This run uses the IHP SG13G2 PDK with a modified .lib file. The gates' delay, capacitance and power values were changed, so the results differ from those of the original IHP SG13G2. The other PDK files (.lef, .gds, wire RC) are unchanged.

<file path="config.mk">
export PLATFORM = ihp-sg13g2
export DESIGN_NAME = retospect_tickgen
export DESIGN_NICKNAME = d
export VERILOG_FILES = /design/src/rtl/retospect_tickgen.sv
export SDC_FILE = /design/constraint.sdc
export NUM_CORES = 1
export LEC_CHECK = 0
export BUFFER_PORTS_ARGS = -buffer_cell sg13g2_buf_2
export CAP_MARGIN = 5
export CORE_MARGIN = 20
export CORE_UTILIZATION = 49
export DETAILED_ROUTE_END_ITERATION = 8
export HOLD_SLACK_MARGIN = 0.02
export LIB_FILES = /design/modified/sg13g2_stdcell_typ_1p20V_25C.lib
export PLACE_DENSITY_LB_ADDON = 0.15
export SYNTH_ARGS = -nofsm -noshare
export SYNTH_HDL_FRONTEND = slang
export SYNTH_SLANG_ARGS = --single-unit
</file>
<file path="constraint.sdc">
create_clock -name clk -period 2.2 [get_ports clk]
set_input_delay 0.44 -clock clk [delete_from_list [all_inputs] [get_ports clk]]
set_output_delay 0.44 -clock clk [all_outputs]
set_load 0.02 [all_outputs]
</file>
<file path="src/rtl/retospect_tickgen.sv">
// rtl/retospect_tickgen.sv - multi-channel decay-tick generator loaded through a serial config chain
// Optional per-channel sync phase offset: define TICKGEN_PHASE_EN.
module retospect_tickgen #(
    parameter int NUM_CH = 6,
    parameter int CNT_W  = 8
) (
    input  logic              clk,
    input  logic              reset,
    input  logic              sync,
    input  logic              config_en,
    input  logic              bs_in,
    output logic              bs_out,
    output logic [NUM_CH-1:0] tick,
    output logic [NUM_CH+1:0] clockbus
);
`ifdef TICKGEN_PHASE_EN
    localparam int CFG_W = 2 * CNT_W + 2;
`else
    localparam int CFG_W = CNT_W + 2;
`endif
    localparam int CHAIN_W = NUM_CH * CFG_W;

    typedef enum logic [1:0] {
        MODE_OFF      = 2'b00,
        MODE_PERIODIC = 2'b01,
        MODE_ONESHOT  = 2'b10,
        MODE_TOGGLE   = 2'b11
    } mode_e;

    logic [CHAIN_W-1:0] chain_q, chain_d;

    // ch0 occupies the top of the chain, so a right shift feeds bs_in into ch0's MSB.
    always_comb begin
        chain_d = chain_q;
        if (config_en && !sync) begin
            chain_d = {bs_in, chain_q[CHAIN_W-1:1]};
        end
    end

    always_ff @(posedge clk) begin
        if (reset) begin
            chain_q <= '0;
        end else begin
            chain_q <= chain_d;
        end
    end

    assign bs_out = chain_q[0];

    for (genvar g = 0; g < NUM_CH; g++) begin : g_ch
        logic [CFG_W-1:0] word;
        logic [CNT_W-1:0] period;
        logic [CNT_W-1:0] sync_load;
        logic [CNT_W-1:0] count_q, count_d;
        mode_e            mode;
        logic             wrap;
        logic             tick_q, tick_d;
        logic             done_q, done_d;

        assign word   = chain_q[(NUM_CH-1-g)*CFG_W +: CFG_W];
        assign period = word[CNT_W-1:0];
        assign mode   = mode_e'(word[CNT_W +: 2]);
        assign wrap   = (count_q == period);

`ifdef TICKGEN_PHASE_EN
        logic [CNT_W-1:0] phase;
        assign phase     = word[CNT_W+2 +: CNT_W];
        assign sync_load = (phase > period) ? '0 : phase;
`else
        assign sync_load = '0;
`endif

        always_comb begin
            count_d = count_q;
            tick_d  = tick_q;
            done_d  = done_q;
            if (sync) begin
                count_d = sync_load;
                tick_d  = 1'b0;
                done_d  = 1'b0;
            end else if (config_en) begin
                tick_d = 1'b0;
            end else begin
                case (mode)
                    MODE_OFF: begin
                        count_d = '0;
                        tick_d  = 1'b0;
                    end
                    MODE_PERIODIC: begin
                        count_d = wrap ? '0 : count_q + 1'b1;
                        tick_d  = wrap;
                    end
                    MODE_ONESHOT: begin
                        if (done_q) begin
                            count_d = '0;
                            tick_d  = 1'b0;
                        end else begin
                            count_d = wrap ? '0 : count_q + 1'b1;
                            tick_d  = wrap;
                            done_d  = wrap;
                        end
                    end
                    MODE_TOGGLE: begin
                        count_d = wrap ? '0 : count_q + 1'b1;
                        if (wrap) begin
                            tick_d = ~tick_q;
                        end
                    end
                endcase
            end
        end

        always_ff @(posedge clk) begin
            if (reset) begin
                count_q <= '0;
                tick_q  <= 1'b0;
                done_q  <= 1'b0;
            end else begin
                count_q <= count_d;
                tick_q  <= tick_d;
                done_q  <= done_d;
            end
        end

        assign tick[g] = tick_q;
    end

    assign clockbus = {tick, 2'b10};

endmodule

</file>
<file path="ihp-sg13g2_excerpts/config.mk">
# Some lines of ihp-sg13g2/config.mk
# The design's config.mk overrides what is set with ?=.
export DONT_USE_CELLS += \
sg13g2_lgcp_1 \
sg13g2_sighold \
sg13g2_slgcp_1 \
sg13g2_dfrbp_2
export IO_PLACER_V ?= Metal2
export IO_PLACER_H ?= Metal3
export CORE_MARGIN ?= 17.5
export PLACE_DENSITY ?= 0.65
export MIN_ROUTING_LAYER    ?= Metal2
export MAX_ROUTING_LAYER    ?= Metal5
</file>
<file path="ihp-sg13g2_excerpts/tech.lef">
# Some lines of ihp-sg13g2/lef/sg13g2_tech.lef
LAYER Metal2
  TYPE ROUTING ;
  DIRECTION VERTICAL ;
  PITCH 0.48 ;
  WIDTH 0.20 ;
END Metal2
LAYER Metal3
  TYPE ROUTING ;
  DIRECTION HORIZONTAL ;
  PITCH 0.42 ;
  WIDTH 0.20 ;
END Metal3
LAYER Metal4
  TYPE ROUTING ;
  DIRECTION VERTICAL ;
  PITCH 0.48 ;
  WIDTH 0.20 ;
END Metal4
LAYER Metal5
  TYPE ROUTING ;
  DIRECTION HORIZONTAL ;
  PITCH 0.42 ;
  WIDTH 0.20 ;
END Metal5
# Some lines of ihp-sg13g2/lef/sg13g2_stdcell.lef
SITE CoreSite
  CLASS CORE ;
  SIZE 0.48 BY 3.78 ;
END CoreSite
</file>
<file path="ihp-sg13g2_excerpts/setRC.tcl">
# Some lines of ihp-sg13g2/setRC.tcl
# kohm/um and pF/um, for estimates until the routed wires are extracted.
set_layer_rc -layer Metal2 -resistance 2.53519E-03 -capacitance 1.69121E-04
set_layer_rc -layer Metal3 -resistance 1.54329E-03 -capacitance 1.82832E-04
set_layer_rc -layer Metal4 -resistance 6.31424E-04 -capacitance 1.66454E-04
set_layer_rc -layer Metal5 -resistance 6.84051E-04 -capacitance 8.57431E-05
set_wire_rc -signal -resistance 2.07259E-03 -capacitance 1.73072E-04
set_wire_rc -clock -resistance 2.48603E-03 -capacitance 1.44812E-04
</file>
<file path="ihp-sg13g2_excerpts/modified/cells.lib">
/* Modified .lib (not the original IHP SG13G2 values) */
/* An excerpt, not the whole library; the values are the modified ones that the flow read. It holds,
   for a selection of cell families, the type with the most instances after synthesis (run 1). Some
   cells of the worst setup path after synthesis (run 1) are included. Delay tables are given for
   some arcs of that path, cut to the rows and columns near its slews and loads. Of an arc's
   conditions, only those that set its delay on the path are kept. The other tables are samples, cut
   to their first index points. Everything else is left out. */
/* /design/modified/sg13g2_stdcell_typ_1p20V_25C.lib (modified) */
library (sg13g2_stdcell_typ_1p20V_25C) {
  delay_model : table_lookup;
  capacitive_load_unit (1,pf);
  leakage_power_unit : "1pW";
  time_unit : "1ns";
  voltage_unit : "1V";
  nom_voltage : 1.2;
  power_lut_template (POWER_7x7ds1) {
    variable_1 : input_transition_time;
    variable_2 : total_output_net_capacitance;
  }
  lu_table_template (TIMING_DELAY_7x7ds1) {
    variable_1 : input_net_transition;
    variable_2 : total_output_net_capacitance;
  }
  power_lut_template (passive_POWER_7x1ds1) {
    variable_1 : input_transition_time;
  }
  cell (sg13g2_a21oi_1) {
    area : 9.072;
    cell_leakage_power : 163.702;
    pin (Y) {
      direction : "output";
      function : "!((A1*A2)+B1)";
      timing () {
        related_pin : "A1";
        timing_sense : negative_unate;
        timing_type : combinational;
        cell_rise (TIMING_DELAY_7x7ds1) {
          index_1 ("0.0186, 0.0966");
          index_2 ("0.001, 0.0234");
          values ( \
            "0.0623906, 0.237675", \
            "0.0966216, 0.280845" \
          );
        }
      }
    }
    pin (A1) {
      direction : "input";
      capacitance : 0.00289336;
    }
    pin (A2) {
      direction : "input";
      capacitance : 0.00292751;
    }
    pin (B1) {
      direction : "input";
      capacitance : 0.00276316;
    }
  }
  cell (sg13g2_and4_1) {
    area : 14.5152;
    cell_leakage_power : 267.36;
    pin (X) {
      direction : "output";
      function : "(A*B*C*D)";
      timing () {
        related_pin : "D";
        timing_sense : positive_unate;
        timing_type : combinational;
        cell_rise (TIMING_DELAY_7x7ds1) {
          index_1 ("0.0966, 0.174");
          index_2 ("0.001, 0.0234");
          values ( \
            "0.266514, 0.398848", \
            "0.299154, 0.433151" \
          );
        }
      }
    }
    pin (A) {
      direction : "input";
      capacitance : 0.002038;
    }
    pin (B) {
      direction : "input";
      capacitance : 0.00214638;
    }
    pin (C) {
      direction : "input";
      capacitance : 0.00214242;
    }
    pin (D) {
      direction : "input";
      capacitance : 0.00214927;
    }
  }
  cell (sg13g2_buf_1) {
    area : 7.2576;
    cell_leakage_power : 241.594;
    pin (X) {
      direction : "output";
      function : "A";
    }
    pin (A) {
      direction : "input";
      capacitance : 0.00228602;
    }
  }
  cell (sg13g2_buf_16) {
    area : 45.36;
    pin (X) {
      direction : "output";
      function : "A";
      timing () {
        related_pin : "A";
        timing_sense : positive_unate;
        timing_type : combinational;
        cell_fall (TIMING_DELAY_7x7ds1) {
          index_1 ("0.0186, 0.0966, 0.174");
          index_2 ("0.001, 0.3744, 0.624");
          values ( \
            "0.0883721, 0.181384, 0.231437", \
            "0.14022, 0.235043, 0.284973", \
            "0.174644, 0.272327, 0.322424" \
          );
        }
      }
    }
    pin (A) {
      direction : "input";
      capacitance : 0.0172204;
    }
  }
  cell (sg13g2_buf_2) {
    area : 9.072;
    pin (X) {
      direction : "output";
      function : "A";
      timing () {
        related_pin : "A";
        timing_sense : positive_unate;
        timing_type : combinational;
        cell_rise (TIMING_DELAY_7x7ds1) {
          index_1 ("0.0186, 0.0966");
          index_2 ("0.001, 0.0468");
          values ( \
            "0.0784956, 0.176683", \
            "0.130912, 0.230612" \
          );
        }
      }
    }
    pin (A) {
      direction : "input";
      capacitance : 0.00264545;
    }
  }
  cell (sg13g2_dfrbpq_1) {
    area : 48.9888;
    cell_leakage_power : 587.093;
    pin (Q) {
      direction : "output";
      function : "IQ";
      timing () {
        related_pin : "CLK";
        timing_sense : non_unate;
        timing_type : rising_edge;
        cell_rise (TIMING_DELAY_7x7ds1) {
          index_1 ("0.0186, 0.0966");
          index_2 ("0.001, 0.0234, 0.039");
          values ( \
            "0.211021, 0.299101, 0.357577", \
            "0.261742, 0.350598, 0.409231" \
          );
        }
      }
    }
    pin (CLK) {
      direction : "input";
      capacitance : 0.00274198;
      internal_power () {
        rise_power (passive_POWER_7x1ds1) {
          index_1 ("0.0186, 0.0966");
          values ( \
            "0.00640714, 0.00618309" \
          );
        }
      }
    }
    pin (D) {
      direction : "input";
      capacitance : 0.00140542;
    }
    pin (RESET_B) {
      direction : "input";
      capacitance : 0.00503579;
    }
    ff (IQ,IQN) {
      clear : "RESET_B'";
      clocked_on : "CLK";
      next_state : "D";
    }
  }
  cell (sg13g2_inv_1) {
    area : 5.4432;
    cell_leakage_power : 86.3144;
    pin (Y) {
      direction : "output";
      function : "!(A)";
      timing () {
        related_pin : "A";
        timing_sense : negative_unate;
        timing_type : combinational;
        cell_rise (TIMING_DELAY_7x7ds1) {
          index_1 ("0.0186, 0.0966, 0.174");
          index_2 ("0.001, 0.0234");
          values ( \
            "0.0296132, 0.122252", \
            "0.0573601, 0.183426", \
            "0.0712214, 0.231883" \
          );
        }
      }
    }
    pin (A) {
      direction : "input";
      capacitance : 0.00263805;
    }
  }
  cell (sg13g2_nand2_1) {
    area : 7.2576;
    cell_leakage_power : 163.304;
    pin (Y) {
      direction : "output";
      function : "!(A*B)";
      internal_power () {
        related_pin : "B";
        rise_power (POWER_7x7ds1) {
          index_1 ("0.0186, 0.0966");
          index_2 ("0.001, 0.0234");
          values ( \
            "0.00117007, 0.00125857", \
            "0.00107857, 0.00117692" \
          );
        }
      }
    }
    pin (A) {
      direction : "input";
      capacitance : 0.00282821;
    }
    pin (B) {
      direction : "input";
      capacitance : 0.00291856;
    }
  }
  cell (sg13g2_nand4_1) {
    area : 10.8864;
    pin (Y) {
      direction : "output";
      function : "!(A*B*C*D)";
      timing () {
        related_pin : "D";
        timing_sense : negative_unate;
        timing_type : combinational;
        cell_fall (TIMING_DELAY_7x7ds1) {
          index_1 ("0.0186, 0.0966");
          index_2 ("0.001, 0.0234");
          values ( \
            "0.141855, 0.446122", \
            "0.186038, 0.495874" \
          );
        }
      }
    }
    pin (A) {
      direction : "input";
      capacitance : 0.00281361;
    }
    pin (B) {
      direction : "input";
      capacitance : 0.00295013;
    }
    pin (C) {
      direction : "input";
      capacitance : 0.00296849;
    }
    pin (D) {
      direction : "input";
      capacitance : 0.00293935;
    }
  }
  cell (sg13g2_nor2_1) {
    area : 7.2576;
    cell_leakage_power : 106.142;
    pin (Y) {
      direction : "output";
      function : "!(A+B)";
    }
    pin (A) {
      direction : "input";
      capacitance : 0.00325353;
    }
    pin (B) {
      direction : "input";
      capacitance : 0.00312339;
    }
  }
  cell (sg13g2_nor2_2) {
    area : 10.8864;
    pin (Y) {
      direction : "output";
      function : "!(A+B)";
      timing () {
        related_pin : "B";
        timing_sense : negative_unate;
        timing_type : combinational;
        cell_rise (TIMING_DELAY_7x7ds1) {
          index_1 ("0.0966, 0.174");
          index_2 ("0.001, 0.0234, 0.039");
          values ( \
            "0.0763457, 0.197198, 0.266289", \
            "0.0919761, 0.239187, 0.314389" \
          );
        }
      }
    }
    pin (A) {
      direction : "input";
      capacitance : 0.00620955;
    }
    pin (B) {
      direction : "input";
      capacitance : 0.00599662;
    }
  }
  cell (sg13g2_nor2b_2) {
    area : 12.7008;
    pin (Y) {
      direction : "output";
      function : "!(A+!B_N)";
      timing () {
        related_pin : "A";
        timing_sense : negative_unate;
        timing_type : combinational;
        cell_rise (TIMING_DELAY_7x7ds1) {
          index_1 ("0.0186, 0.0966, 0.174");
          index_2 ("0.001, 0.0468, 0.078");
          values ( \
            "0.0454684, 0.247039, 0.380496", \
            "0.0759318, 0.29932, 0.432984", \
            "0.0913207, 0.349017, 0.484588" \
          );
        }
      }
    }
    pin (A) {
      direction : "input";
      capacitance : 0.00606867;
    }
    pin (B_N) {
      direction : "input";
      capacitance : 0.0028681;
    }
  }
  cell (sg13g2_o21ai_1) {
    area : 9.072;
    cell_leakage_power : 229.218;
    pin (Y) {
      direction : "output";
      function : "!((A1+A2)*B1)";
      timing () {
        related_pin : "A1";
        timing_sense : negative_unate;
        timing_type : combinational;
        cell_rise (TIMING_DELAY_7x7ds1) {
          index_1 ("0.0186, 0.0966");
          index_2 ("0.001, 0.0234");
          values ( \
            "0.106278, 0.355567", \
            "0.151604, 0.407091" \
          );
        }
      }
    }
    pin (A1) {
      direction : "input";
      capacitance : 0.00333783;
    }
    pin (A2) {
      direction : "input";
      capacitance : 0.00330719;
    }
    pin (B1) {
      direction : "input";
      capacitance : 0.00317753;
    }
  }
  cell (sg13g2_or2_1) {
    area : 9.072;
    cell_leakage_power : 124.087;
    pin (X) {
      direction : "output";
      function : "(A+B)";
      timing () {
        related_pin : "A";
        timing_sense : positive_unate;
        timing_type : combinational;
        cell_rise (TIMING_DELAY_7x7ds1) {
          index_1 ("0.0186, 0.0966");
          index_2 ("0.001, 0.0234, 0.039");
          values ( \
            "0.111606, 0.242235, 0.328233", \
            "0.18519, 0.316855, 0.402958" \
          );
        }
      }
    }
    pin (A) {
      direction : "input";
      capacitance : 0.00249344;
    }
    pin (B) {
      direction : "input";
      capacitance : 0.00232009;
    }
  }
  cell (sg13g2_tiehi) {
    area : 7.2576;
    cell_leakage_power : 88.2605;
    pin (L_HI) {
      direction : "output";
      function : "1";
    }
  }
  cell (sg13g2_xnor2_1) {
    area : 14.5152;
    cell_leakage_power : 200.61;
    pin (Y) {
      direction : "output";
      function : "!(A^B)";
      internal_power () {
        related_pin : "B";
        rise_power (POWER_7x7ds1) {
          index_1 ("0.0186, 0.0966, 0.174");
          index_2 ("0.001, 0.0234");
          values ( \
            "0.00723874, 0.00720866", \
            "0.0069319, 0.00707536", \
            "0.00693698, 0.00708804" \
          );
        }
      }
    }
    pin (A) {
      direction : "input";
      capacitance : 0.00483474;
    }
    pin (B) {
      direction : "input";
      capacitance : 0.00437595;
    }
  }
  cell (sg13g2_xor2_1) {
    area : 14.5152;
    pin (X) {
      direction : "output";
      function : "(A^B)";
      timing () {
        related_pin : "B";
        timing_sense : positive_unate;
        timing_type : combinational;
        when : "!A";
        cell_fall (TIMING_DELAY_7x7ds1) {
          index_1 ("0.0966, 0.174");
          index_2 ("0.001, 0.0234");
          values ( \
            "0.179485, 0.279254", \
            "0.213493, 0.315773" \
          );
        }
      }
    }
    pin (A) {
      direction : "input";
      capacitance : 0.00494093;
    }
    pin (B) {
      direction : "input";
      capacitance : 0.00441662;
    }
  }
}
</file>
# results with the modified .lib
Word level (Yosys, flattened, before mapping)
Index checks and enable logic that the tools add are counted.
Operators by class
  add/subtract/negate cells: 6
  eq/ne operators: 30
  multiplexer cells: 42
  bitwise logic cells: 7
  reduce and logical (&&, ||, !) cells: 22
Operators by type and width (number)
  one-hot mux 8 bit (3 select lines): 6
  two-way mux 8 bit: 12
  adder 8 x 1 -> 8 bit (second input constant): 6
  equality test 8 bit: 6
  equality test 2 bit (second input constant): 12
  one-hot mux 1 bit (4 select lines): 6
  two-way mux 1 bit: 18
  OR reduction 2 bit: 7
  equality test 2 x 1 -> 1 bit (second input constant): 6
  logical NOT 2 bit: 6
  inequality test 2 bit (second input constant): 6
  AND reduction 2 bit: 6
  inverter 1 bit: 7
  OR reduction 3 bit: 1
  logical AND 1 bit: 1
  logical NOT 1 bit: 1
Storage, ports and cells
  flip-flop bits (word level): 120
  bits of input ports: 5
  word-level logic and storage cells: 126

Longest topological paths before layout
Gate-level depths: netlist (run 1).
  depth in word-level cells: 4
  mapped depth: 7
  gate-level depth less buffers: 5

Least setup slack after synthesis (run 1)
Ideal clock, no wire load.
  kind: input to register
  start point: in config_en
  end point: reg g_ch[5].count_q[7]
  setup time: 0.176 ns
  arrival time: 1.597 ns
  required time: 2.024 ns
  setup slack: 0.427 ns
  cell stages on the path: 7
  buffers on the path: 2
  path through: buf_16 nor2b_2 and4_1 buf_2 nand4_1 xor2_1 nor2_2
RTL lines
  start: declaration: line 10  | input logic config_en,
  end signal: assignment: line 119  | count_q <= count_d;
  end: declaration: line 54  | logic [CNT_W-1:0] count_q, count_d;

Worst setup path after layout (run 1)
  start point: reg g_ch[0].count_q[4]
  end point: reg g_ch[0].count_q[0]
On the way
  longest elaborated chain between the ends: 4
Ends and longest elaborated chain
  start: declaration: line 54
  start signal: assignment: line 119
  equality test 8 bit *: line 63  | assign wrap = (count_q == period);
  two-way mux 8 bit *: line 90, 98, 104
  two-way mux 8 bit: line 94  | if (done_q) begin
  one-hot mux 8 bit (3 select lines) *: line 84  | case (mode)
Every way passes the cells marked *; elsewhere a longest branch is shown, timed or not.
A chain may end at the register's enable or synchronous reset.

Use of the excerpt's cells after synthesis (run 1)
Instances and area
  nand2_1: number 134, area of all instances 972.5 um^2
  dfrbpq_1: number 120, area of all instances 5878.7 um^2
  a21oi_1: number 81, area of all instances 734.8 um^2
  nor2_1: number 55, area of all instances 399.2 um^2
  xnor2_1: number 52, area of all instances 754.8 um^2
  xor2_1: number 38, area of all instances 551.6 um^2
  buf_1: number 29, area of all instances 210.5 um^2
  buf_2: number 21, area of all instances 190.5 um^2
  nand4_1: number 16, area of all instances 174.2 um^2
  o21ai_1: number 11, area of all instances 99.8 um^2
  or2_1: number 11, area of all instances 99.8 um^2
  inv_1: number 8, area of all instances 43.5 um^2
  and4_1: number 6, area of all instances 87.1 um^2
  nor2b_2: number 6, area of all instances 76.2 um^2
  nor2_2: number 6, area of all instances 65.3 um^2
  buf_16: number 1, area of all instances 45.4 um^2
  tiehi: number 1, area of all instances 7.3 um^2
  types not in the excerpt (9): number 52, area of all instances 531.6 um^2
  total: number 648, area of all instances 10922.7 um^2

Slew, load and delay along the worst setup path after synthesis (run 1)
Ideal clock, no wire load.
Launch
  kind: input to register
  input arrival: 0.4400 ns
Arcs
  buf_16: timing arc A->X, edges fall->fall, input transition 0.0000 ns, output load 0.0474 pF, cell delay 0.0875 ns
  nor2b_2: timing arc A->Y, edges fall->rise, input transition 0.0339 ns, output load 0.0159 pF, cell delay 0.1183 ns
  and4_1: timing arc D->X, edges rise->rise, input transition 0.1252 ns, output load 0.0027 pF, cell delay 0.2886 ns
  buf_2: timing arc A->X, edges rise->rise, input transition 0.0617 ns, output load 0.0135 pF, cell delay 0.1346 ns
  nand4_1: timing arc D->Y, edges rise->fall, input transition 0.0572 ns, output load 0.0044 pF, cell delay 0.2096 ns
  xor2_1: timing arc B->X, edges fall->fall, input transition 0.1686 ns, output load 0.0058 pF, cell delay 0.2332 ns
  nor2_2: timing arc B->Y, edges fall->rise, input transition 0.1273 ns, output load 0.0014 pF, cell delay 0.0849 ns
End of the path
  arrival time: 1.5966 ns
  required time: 2.0238 ns
  setup slack: 0.4272 ns

# results with the modified .lib
==> out/qor.yml, run 1 <==
cpPeakStageDelay_ps: 420
cts_buffers: 49
post_drt_via_cell_ratio: 5.36
ys_warn_count: 1
critPathArrivalTime_ps: 2240
violations: "fanout limit"
nFillCells: 1049
gp_congestion: 0.464
synthCells: 648
final_nets: 832
min-delay-start: "bs_in"
crit_required_ps: 2550
finClkSkew_ps: 15.4
seq_area_um2: 5880
cts-resized-gates: 0
r2r_setup_slack_ps: 310
worst_setup_path_start_kind: "register"
start_util_pct: 51.1
timing.final.crit_share_pct: 85.7
worst-setup-path-type: "register to register"
antenna_cells: 0
routed_wl_um: 16600
htree_num_levels: 5
grt_max_degree: 17
end_kind: "register"
final_cells: 833
ctsLongestPathBuffers: 3
yosysSeqAreaShare_pct: 53.8
cts_tree: "done"
area_growth_pct: 22.8
fin_area_um2: 13400
power.total_mw: 4.67
clock_latency_ps: 550
critPathLaunch: "g_ch[0].count_q[4]"
peakVddDrop_mv: 4.91
cellPowerDensity_nw_per_um2: 348
synth_cell_types: 26
first_global_vias: 4546
die_h_um: 189
critical-path-top-delay-family: "compound AO/OA/AOI/OAI gates"
placed_cell_area_um2: 11800
leakagePower_nw: 896
via_count: 4462
ant_nets: 0
cts_root_buffer: "buf_8"
syn_avg_cell_area_um2: 16.9
status: "finished, violations left"
rr_startpoint: "g_ch[0].count_q[4]"
grt_antenna_before_repair: 0
hp-class: "primary input to register"
postCtsSetupBuffers: 0
cts_hold_buffers: 0
wire_per_inst_um: 19.9
hold_slack_ps: 184
fmax_mhz: 530
cp_max_fo: 8
synth_area_um2: 10900
drt_iter0_drc: 213
setup_viol: 0
drcViolationCount: 0
max-cap-violations: 0
hpwl_um: 12100
grt_setup_unrepaired: "false"
dp.cells: 776
drive_above_1_share_pct: 11.5
cts_sinks: 120
io_buffers: 17
drv_fanout: 1
period_minus_slack_ps: 1890
ys_ff_latch: 120
crit_chain: "xnor2_1 -> nand4_1 -> o21ai_1 -> a21o_1 -> nor3_1"
dieArea_um2: 35800
tns_ps: 0
pin_count: 20
slew_violations: 0
grt_first_pass_wirelength_um: 27500
n_tap_cell: 0
dr.pass1.iters: 4
critPathBufInv: 0
core_um2: 21400
cts.clk_slew.worst_paths_ps: 30
multiInputGateArea_um2: 4540
tightest_slew_ps: 351
core.rowCount: 38
timing.final.hold_violations: 0
slew-limit-headroom_pct: 86.0
grt_overflow: 0
track_usage_pct: 6.43
slowest_stage: "nand4_1"
die_w_um: 189
## report_power, final
part | switching [mW] | total [mW] | internal (mW)
Sequential | 0.00318 | 1.72 | 1.71
Combinational | 0.0843 | 0.107 | 0.0225
Clock | 0.833 | 2.84 | 2.01
## final cells by class
cell class,count,share of cell area [%]
Sequential cell,120,43.8
Multi-Input combinational cell,467,33.9
Clock buffer,57,11.8
Tie cell,122,6.60
Timing Repair Buffer,59,3.61
Inverter,8,0.325
## synth_stat cells
cell	count	area, um^2
nand2_1	134	973
dfrbpq_1	120	5880
a21oi_1	81	735
nor2_1	55	399
xnor2_1	52	755
xor2_1	38	552
buf_1	29	210
buf_2	21	191
nand3_1	19	172
nand4_1	16	174
o21ai_1	11	99.8
or2_1	11	99.8
inv_1	8	43.5
nor3_1	8	72.6
and2_1	6	54.4
and4_1	6	87.1
nor2_2	6	65.3
nor2b_2	6	76.2
a21o_1	5	63.5
and3_1	5	63.5
nor2b_1	5	45.4
nor4_2	2	43.5
buf_16	1	45.4
nand2b_1	1	9.07
tiehi	1	7.26
tielo	1	7.26
## state kept, by name, summed over array words and instances (netlist names)
signal,count
chain_q,60
g_ch.tick_q,6
g_ch.count_q,48
g_ch.done_q,6
## worst reg2reg max path, stage delays in order, from the launching register on
cell and delay, ps:
dfrbpq_1 300, xnor2_1 220, nand4_1 420, o21ai_1 270, a21o_1 360, nor3_1 140
## per-stage QoR
step / utilization, % / setup slack, ps
floorplan: - / 427
global placement: 55.4 / 193
detailed placement: 55.4 / 113
CTS: 62.7 / 279
global route: 62.7 / 85.0
finish: 62.7 / 314
## path summary, 6_finish.rpt
check,endpoint,cells after the start
setup / recovery,g_ch[0].count_q[0],5
hold / removal,chain_q[59],3
setup reg to reg,g_ch[0].count_q[0],5
hold reg to reg,g_ch[2].done_q,2
## cells by family (layout without fill, tap and decap cells)
family                    Yosys count  after routing  share of synthesized area (%)
buffers and inverters              59            124                           4.49
xor gates and xnor gates           90             90                           12.0
and+or+nand+nor                   280            280                           21.4
other                               2            122                          0.133
AOI/OAI and AO/OA                  97             97                           8.22
DFF                               120            120                           53.8
## layer usage
| metal | GRT usage (%) | wire length (um) | vias up |
|---|---|---|---|
| Metal1 | - | - | 2439 |
| Metal2 | 16.7 | 9520 | 1967 |
| Metal3 | 9.79 | 6760 | 56 |
| Metal4 | 0 | 320 | 0 |
| Metal5 | 0 | 0 | - |
## layout by cell type, fill, tap and decap left out, drive strengths merged
master / n
nor3: 8
nand4: 16
dfrbpq: 120
and4: 6
a21oi: 81
or2: 11
tielo: 1
inv: 8
xnor2: 52
buf: 116
nand2b: 1
o21ai: 11
nor4: 2
and3: 5
a21o: 5
and2: 6
nor2: 61
xor2: 38
tiehi: 121
nor2b: 11
nand3: 19
nand2: 134
(Power assumes the default switching activity.)
==> run 2: changes to the inputs <==
--- a/config.mk
+++ b/config.mk
@@ -8,7 +8,7 @@
 export BUFFER_PORTS_ARGS = -buffer_cell sg13g2_buf_2
 export CAP_MARGIN = 5
 export CORE_MARGIN = 20
-export CORE_UTILIZATION = 49
+export CORE_UTILIZATION = 60
 export DETAILED_ROUTE_END_ITERATION = 8
 export HOLD_SLACK_MARGIN = 0.02
 export LIB_FILES = /design/modified/sg13g2_stdcell_typ_1p20V_25C.lib
# results with the modified .lib
==> run 2 against run 1 <==
Against the previous run:
- the run still ends with fanout limit unresolved
- worst setup slack gained 70 ps
- die area down 15%
- hold slack worse by 53 ps
- design area is 4.7% lower
- power down 25%
- critical path type unchanged
- critical endpoint is now g_ch[5].count_q[5]
==> out/qor.yml, run 2 (synthesis results as in run 1) <==
power.total_mw: 3.49  # -25%
die_w_um: 175  # -7.6%
grt_first_pass_wirelength_um: 27400  # -0.58%
slew_violations: 0  # unchanged
cts_tree: "done"
slew-limit-headroom_pct: 87.1  # +1.1 points
max-cap-violations: 0  # unchanged
cts_hold_buffers: 0  # unchanged
grt-busiest-layer: "Metal2"
largest_reg_flops: 60  # unchanged
routed_wl_um: 16400  # -1.5%
min_to: "chain_q[59]"
cts-resized-gates: 0  # unchanged
cellPowerDensity_nw_per_um2: 273  # -21%
cts_buffers: 49  # unchanged
antenna_cells: 0  # unchanged
cpPeakStageDelay_ps: 310  # -110 ps
clock_latency_ps: 640  # +90 ps
grt_util_metal4_pct: 0.250  # +0.25 points
wire_per_inst_um: 19.6  # -1.8%
core.rowCount: 34  # -11%
finClkSkew_ps: 15.0  # -0.414 ps
htree_num_levels: 5  # unchanged
dieArea_um2: 30600  # -15%
reg2reg_to: "g_ch[5].count_q[5]"
grt_setup_unrepaired: "false"
final_nets: 835  # +0.36%
crit_chain: "xor2_1 -> nor4_2 -> a21oi_1 -> o21ai_1 -> buf_1 -> nor2_1"
ctsLongestPathBuffers: 3  # unchanged
gp_congestion: 0.471  # +1.5%
r2r_setup_slack_ps: 380  # +70 ps
status: "finished, violations left"
grt_overflow: 0  # unchanged
pin_count: 20  # unchanged
min-delay-start: "bs_in"
cp_max_fo: 7  # -1
core_um2: 17300  # -19%
hp-class: "primary input to register"
worst_setup_path_start_kind: "register"
grt_antenna_before_repair: 0  # unchanged
fin_area_um2: 12800  # -4.7%
drv_fanout: 1  # unchanged
drt_iter0_drc: 161  # -24%
critPathArrivalTime_ps: 2270  # +30 ps
timing.final.hold_violations: 0  # unchanged
hold_slack_ps: 132  # -52.6 ps
hpwl_um: 12100  # about the same
io_buffers: 17  # unchanged
grt_max_degree: 17  # unchanged
via_count: 4550  # +2.0%
start_util_pct: 63.2  # +12 points
drcViolationCount: 0  # unchanged
placed_cell_area_um2: 11800  # +0.12%
layout.cells.most_common: "nand2_1"
top_register: "chain_q"
critPathBufInv: 1  # +1
period_minus_slack_ps: 1820  # -70.4 ps
slowest_stage: "dfrbpq_1"
violations: "fanout limit"
cts.clk_slew.worst_paths_ps: 50  # +20 ps
rr_startpoint: "g_ch[5].count_q[4]"
setup_viol: 0  # unchanged
area_growth_pct: 17.0
critPathLaunch: "g_ch[5].count_q[4]"
tns_ps: 0  # unchanged
first_global_vias: 4655  # +2.4%
top_regs: "chain_q x60, g_ch.count_q x48"
track_usage_pct: 7.44  # +1.0 points
dr.pass1.iters: 4  # unchanged
cts_root_buffer: "buf_4"
worst-setup-path-type: "register to register"
die_h_um: 175  # -7.6%
end_kind: "register"
cts_sinks: 120  # unchanged
crit_required_ps: 2650  # +100 ps
tightest_slew_ps: 324  # -27.7 ps
drive_above_1_share_pct: 10.8  # -0.76 points
nFillCells: 755  # -28%
final_cell_mix: "134 x nand2_1, 121 x tiehi, 120 x dfrbpq_1"
ant_nets: 0  # unchanged
leakagePower_nw: 524  # -41%
peakVddDrop_mv: 3.62  # -26%
timing.final.crit_share_pct: 82.5  # -3.2 points
reg2regPathDepth: 6  # +1
metal3_usage_pct: 11.4  # +1.6 points
post_drt_via_cell_ratio: 5.44  # +1.6%
fmax_mhz: 551  # +3.9%
n_tap_cell: 0  # unchanged
min_path_cells: 3  # unchanged
critical-path-top-delay-family: "simple AND/OR/NAND/NOR gates"
gr-usage-metal2_pct: 19.0  # +2.3 points
postCtsSetupBuffers: 0  # unchanged
## run 2: cell count changes in the layout (fill, tap and decap cells not counted), sizes merged
cell  previous run  this run
buf            116       119
## run 2: per-stage QoR
step,utilization (%),std cells,setup WS (ps)
floorplan,-,768,427
global placement,68.6,779,217
detailed placement,68.6,779,95.4
CTS,74.0,836,394
global route,74.0,836,248
finish,74.0,836,385
## run 2: cell type report
| cell class | instances | area (um^2) | share of cell area, % |
|---|---|---|---|
| flip-flops and latches | 120 | 5880 | 46.0 |
| multi-input cells | 467 | 4540 | 35.5 |
| clock buffers | 57 | 929 | 7.27 |
| tie cells | 122 | 885 | 6.93 |
| repair buffers | 62 | 499 | 3.91 |
| inverters | 8 | 43.5 | 0.341 |
## run 2: per-layer routing
layer | part of all wire [%] | wire (um)
Metal5 | 0.16 | 26
Metal3 | 42 | 6890
Metal2 | 56 | 9100
Metal4 | 2.1 | 344
## run 2: tightest hold or removal path: stages
cell and delay (ps):
buf_2 90, nand2_1 80, a21oi_1 90
## run 2: worst max-delay path by stage
stage | slack [ps] | to | depth (start not counted)
4_1_cts | 390 | g_ch[5].count_q[1] | 6
2_1_floorplan | 430 | g_ch[5].count_q[7] | 7
5_1_grt | 250 | g_ch[1].count_q[0] | 5
3_3_place_gp | 220 | g_ch[4].count_q[7] | 7
3_5_place_dp | 100 | chain_q[59] | 8
6_report | 380 | g_ch[5].count_q[5] | 6
## run 2: power by group
part           total (mW)  internal (mW)  switching, mW
Combinational       0.107         0.0228         0.0843
Clock                1.68           1.04          0.636
Sequential           1.71           1.71        0.00336
Total                3.49           2.77          0.724
==> run 3: changes to the inputs <==
==> constraint.sdc (replaced) <==
create_clock -name clk -period 1.8 [get_ports clk]
set_input_delay 0.36 -clock clk [delete_from_list [all_inputs] [get_ports clk]]
set_output_delay 0.36 -clock clk [all_outputs]
set_load 0.02 [all_outputs]
# results with the modified .lib
==> run 3 against run 2 <==
Against the previous run:
- the flow still finishes with violations (fanout limit)
- clock skew down 0.61 ps
- die area unchanged
- routed wire length rose by 4.1%
- design area rose by 2.8%
- via count is 2.4% higher
- register-to-register slack got worse by 320 ps
- worst setup slack lost 320 ps
- fmax up 4.4%
- core utilization is 2.0 points higher
- largest cell class unchanged
- largest power group unchanged
==> out/qor.yml, run 3 (synthesis results as in run 1) <==
ant_nets: 0  # unchanged
dieArea_um2: 30600  # unchanged
track_usage_pct: 7.62  # +0.18 points
slew-limit-headroom_pct: 87.3  # +0.20 points
drcViolationCount: 0  # unchanged
crit_chain: "xnor2_1 -> nand4_1 -> o21ai_1 -> a21o_2 -> nor2_1"
hp-class: "primary input to register"
hpwl_um: 12500  # +3.6%
largest_reg_flops: 60  # unchanged
setup_viol: 0  # unchanged
finClkSkew_ps: 14.4  # -0.608 ps
dp.cells: 798  # +2.4%
worst-setup-path-type: "register to register"
final_nets: 861  # +3.1%
n_tap_cell: 0  # unchanged
final_cell_mix: "134 x nand2_1, 121 x tiehi, 112 x dfrbpq_1"
slew_violations: 0  # unchanged
crit_required_ps: 2260  # -390 ps
reg2reg_to: "g_ch[3].count_q[2]"
htree_num_levels: 5  # unchanged
violations: "fanout limit"
critPathLaunch: "g_ch[3].count_q[4]"
io_buffers: 17  # unchanged
core.rowCount: 34  # unchanged
cts.clk_slew.worst_paths_ps: 50  # about the same
die_h_um: 175  # unchanged
drive_above_1_share_pct: 14.6  # +3.9 points
via_count: 4661  # +2.4%
wl_metal3_um: 6860  # -0.55%
grt_max_degree: 17  # unchanged
cellPowerDensity_nw_per_um2: 328  # +20%
cts_tree: "done"
worst_setup_path_start_kind: "register"
reg2regPathDepth: 5  # -1
wl_metal4_um: 554  # +61%
gp_congestion: 0.470  # about the same
grt_first_pass_wirelength_um: 27700  # +1.3%
critPathArrivalTime_ps: 2200  # -70 ps
dr.pass1.iters: 4  # unchanged
grt_antenna_before_repair: 0  # unchanged
final_cells: 862  # +3.1%
cts_buffers: 49  # unchanged
pin_count: 20  # unchanged
area_growth_pct: 20.2
grt_overflow: 0  # unchanged
end_kind: "register"
top_register: "chain_q"
grt_setup_unrepaired: "true"
cts_root_buffer: "buf_4"
peakVddDrop_mv: 4.96  # +37%
antenna_cells: 0  # unchanged
wire_per_inst_um: 19.8  # +1.0%
post_drt_via_cell_ratio: 5.41  # -0.65%
placed_cell_area_um2: 12100  # +2.0%
start_util_pct: 63.2  # unchanged
period_minus_slack_ps: 1740  # -75.7 ps
rr_startpoint: "g_ch[3].count_q[4]"
drt_iter0_drc: 166  # +3.1%
cp_max_fo: 8  # +1
fin_area_um2: 13100  # +2.8%
first_global_vias: 4643  # -0.26%
drv_fanout: 1  # unchanged
timing.final.hold_violations: 0  # unchanged
top_regs: "chain_q x60, g_ch.count_q x48"
cts_sinks: 120  # unchanged
dr.max_layer_used: "Metal5"
critical_path.endpoint: "g_ch[3].count_q[2]"
r2r_setup_slack_ps: 60  # -320 ps
die_w_um: 175  # unchanged
slowest_stage: "nand4_1"
layout.cells.most_common: "nand2_1"
core_um2: 17300  # unchanged
fmax_mhz: 575  # +4.4%
wl_metal2_um: 9610  # +5.6%
timing.final.crit_share_pct: 96.7  # +14 points
routed_wl_um: 17000  # +4.1%
status: "finished, violations left"
ctsLongestPathBuffers: 3  # unchanged
cpPeakStageDelay_ps: 350  # +40 ps
leakagePower_nw: 499  # -4.9%
tightest_slew_ps: 319  # -5.10 ps
clock_latency_ps: 640  # about the same
max-cap-violations: 0  # unchanged
run 3: cell types whose count changed in the layout (fill, tap and decap cells not counted), sizes merged:
cell	change
buf	+24
dlygate4sd3	+2
run 3: worst min path at each step:
stage          slack, ps            from  depth (start not counted)              to
5_1_grt              250            sync                          4  g_ch[1].tick_q
3_3_place_gp         390  g_ch[2].done_q                          2  g_ch[2].done_q
6_report             240            sync                          4  g_ch[1].tick_q
3_5_place_dp         390  g_ch[1].done_q                          2  g_ch[1].done_q
4_1_cts              230            sync                          4  g_ch[1].tick_q
2_1_floorplan        370  g_ch[0].done_q                          2  g_ch[0].done_q
run 3: where the power goes:
part	internal (mW)	total (mW)	switching, mW
clock	1.27	2.07	0.800
combinational	0.0422	0.147	0.105
sequential	2.09	2.09	0.00371
total	3.40	4.31	0.909
run 3: repair_timing:
action                                  in CTS  in global routing
hold endpoints to repair                     4                  0
pin swaps                                    1                 17
endpoints found under the setup margin      19                 51
resized for setup                            2                 16
hold buffers                                 2                  0
cloned                                       0                  0
setup buffers                                1                  4
run 3: area by class of cell:
type	instances	area [um^2]
multi-input cells	467	4560
inverters	8	43.5
repair buffers	88	818
fillers	752	4140
tie cells	122	885
flip-flops and latches	120	5890
clock buffers	57	929
run 3: through the flow:
stage	power (mW)	hold WS [ps]	util [%]	setup slack, ps	setup TNS [ps]
6_report	4.31	236	76.0	60.2	0
5_1_grt	4.47	253	76.0	-72.1	-763
4_1_cts	4.32	227	75.6	5.21	0
3_5_place_dp	2.26	391	70.0	-73.0	-603
3_3_place_gp	2.26	389	70.0	-11.3	-11.3
2_1_floorplan	2.22	373	-	107	0
run 3: metal layers:
metal / GRT usage [%] / vias up
Metal4: 0 / 5
Metal3: 11.1 / 104
Metal1: - / 2507
Metal5: 0 / -
Metal2: 20.4 / 2045
run 3: worst max-delay path, delay by kind of cell, from the launching register on:
| kind | cells | cell delay (ps) |
|---|---|---|
| DFF | 1 | 320 |
| and+or+nand+nor | 2 | 470 |
| xor gates and xnor gates | 1 | 200 |
| AOI/OAI and AO/OA | 2 | 580 |
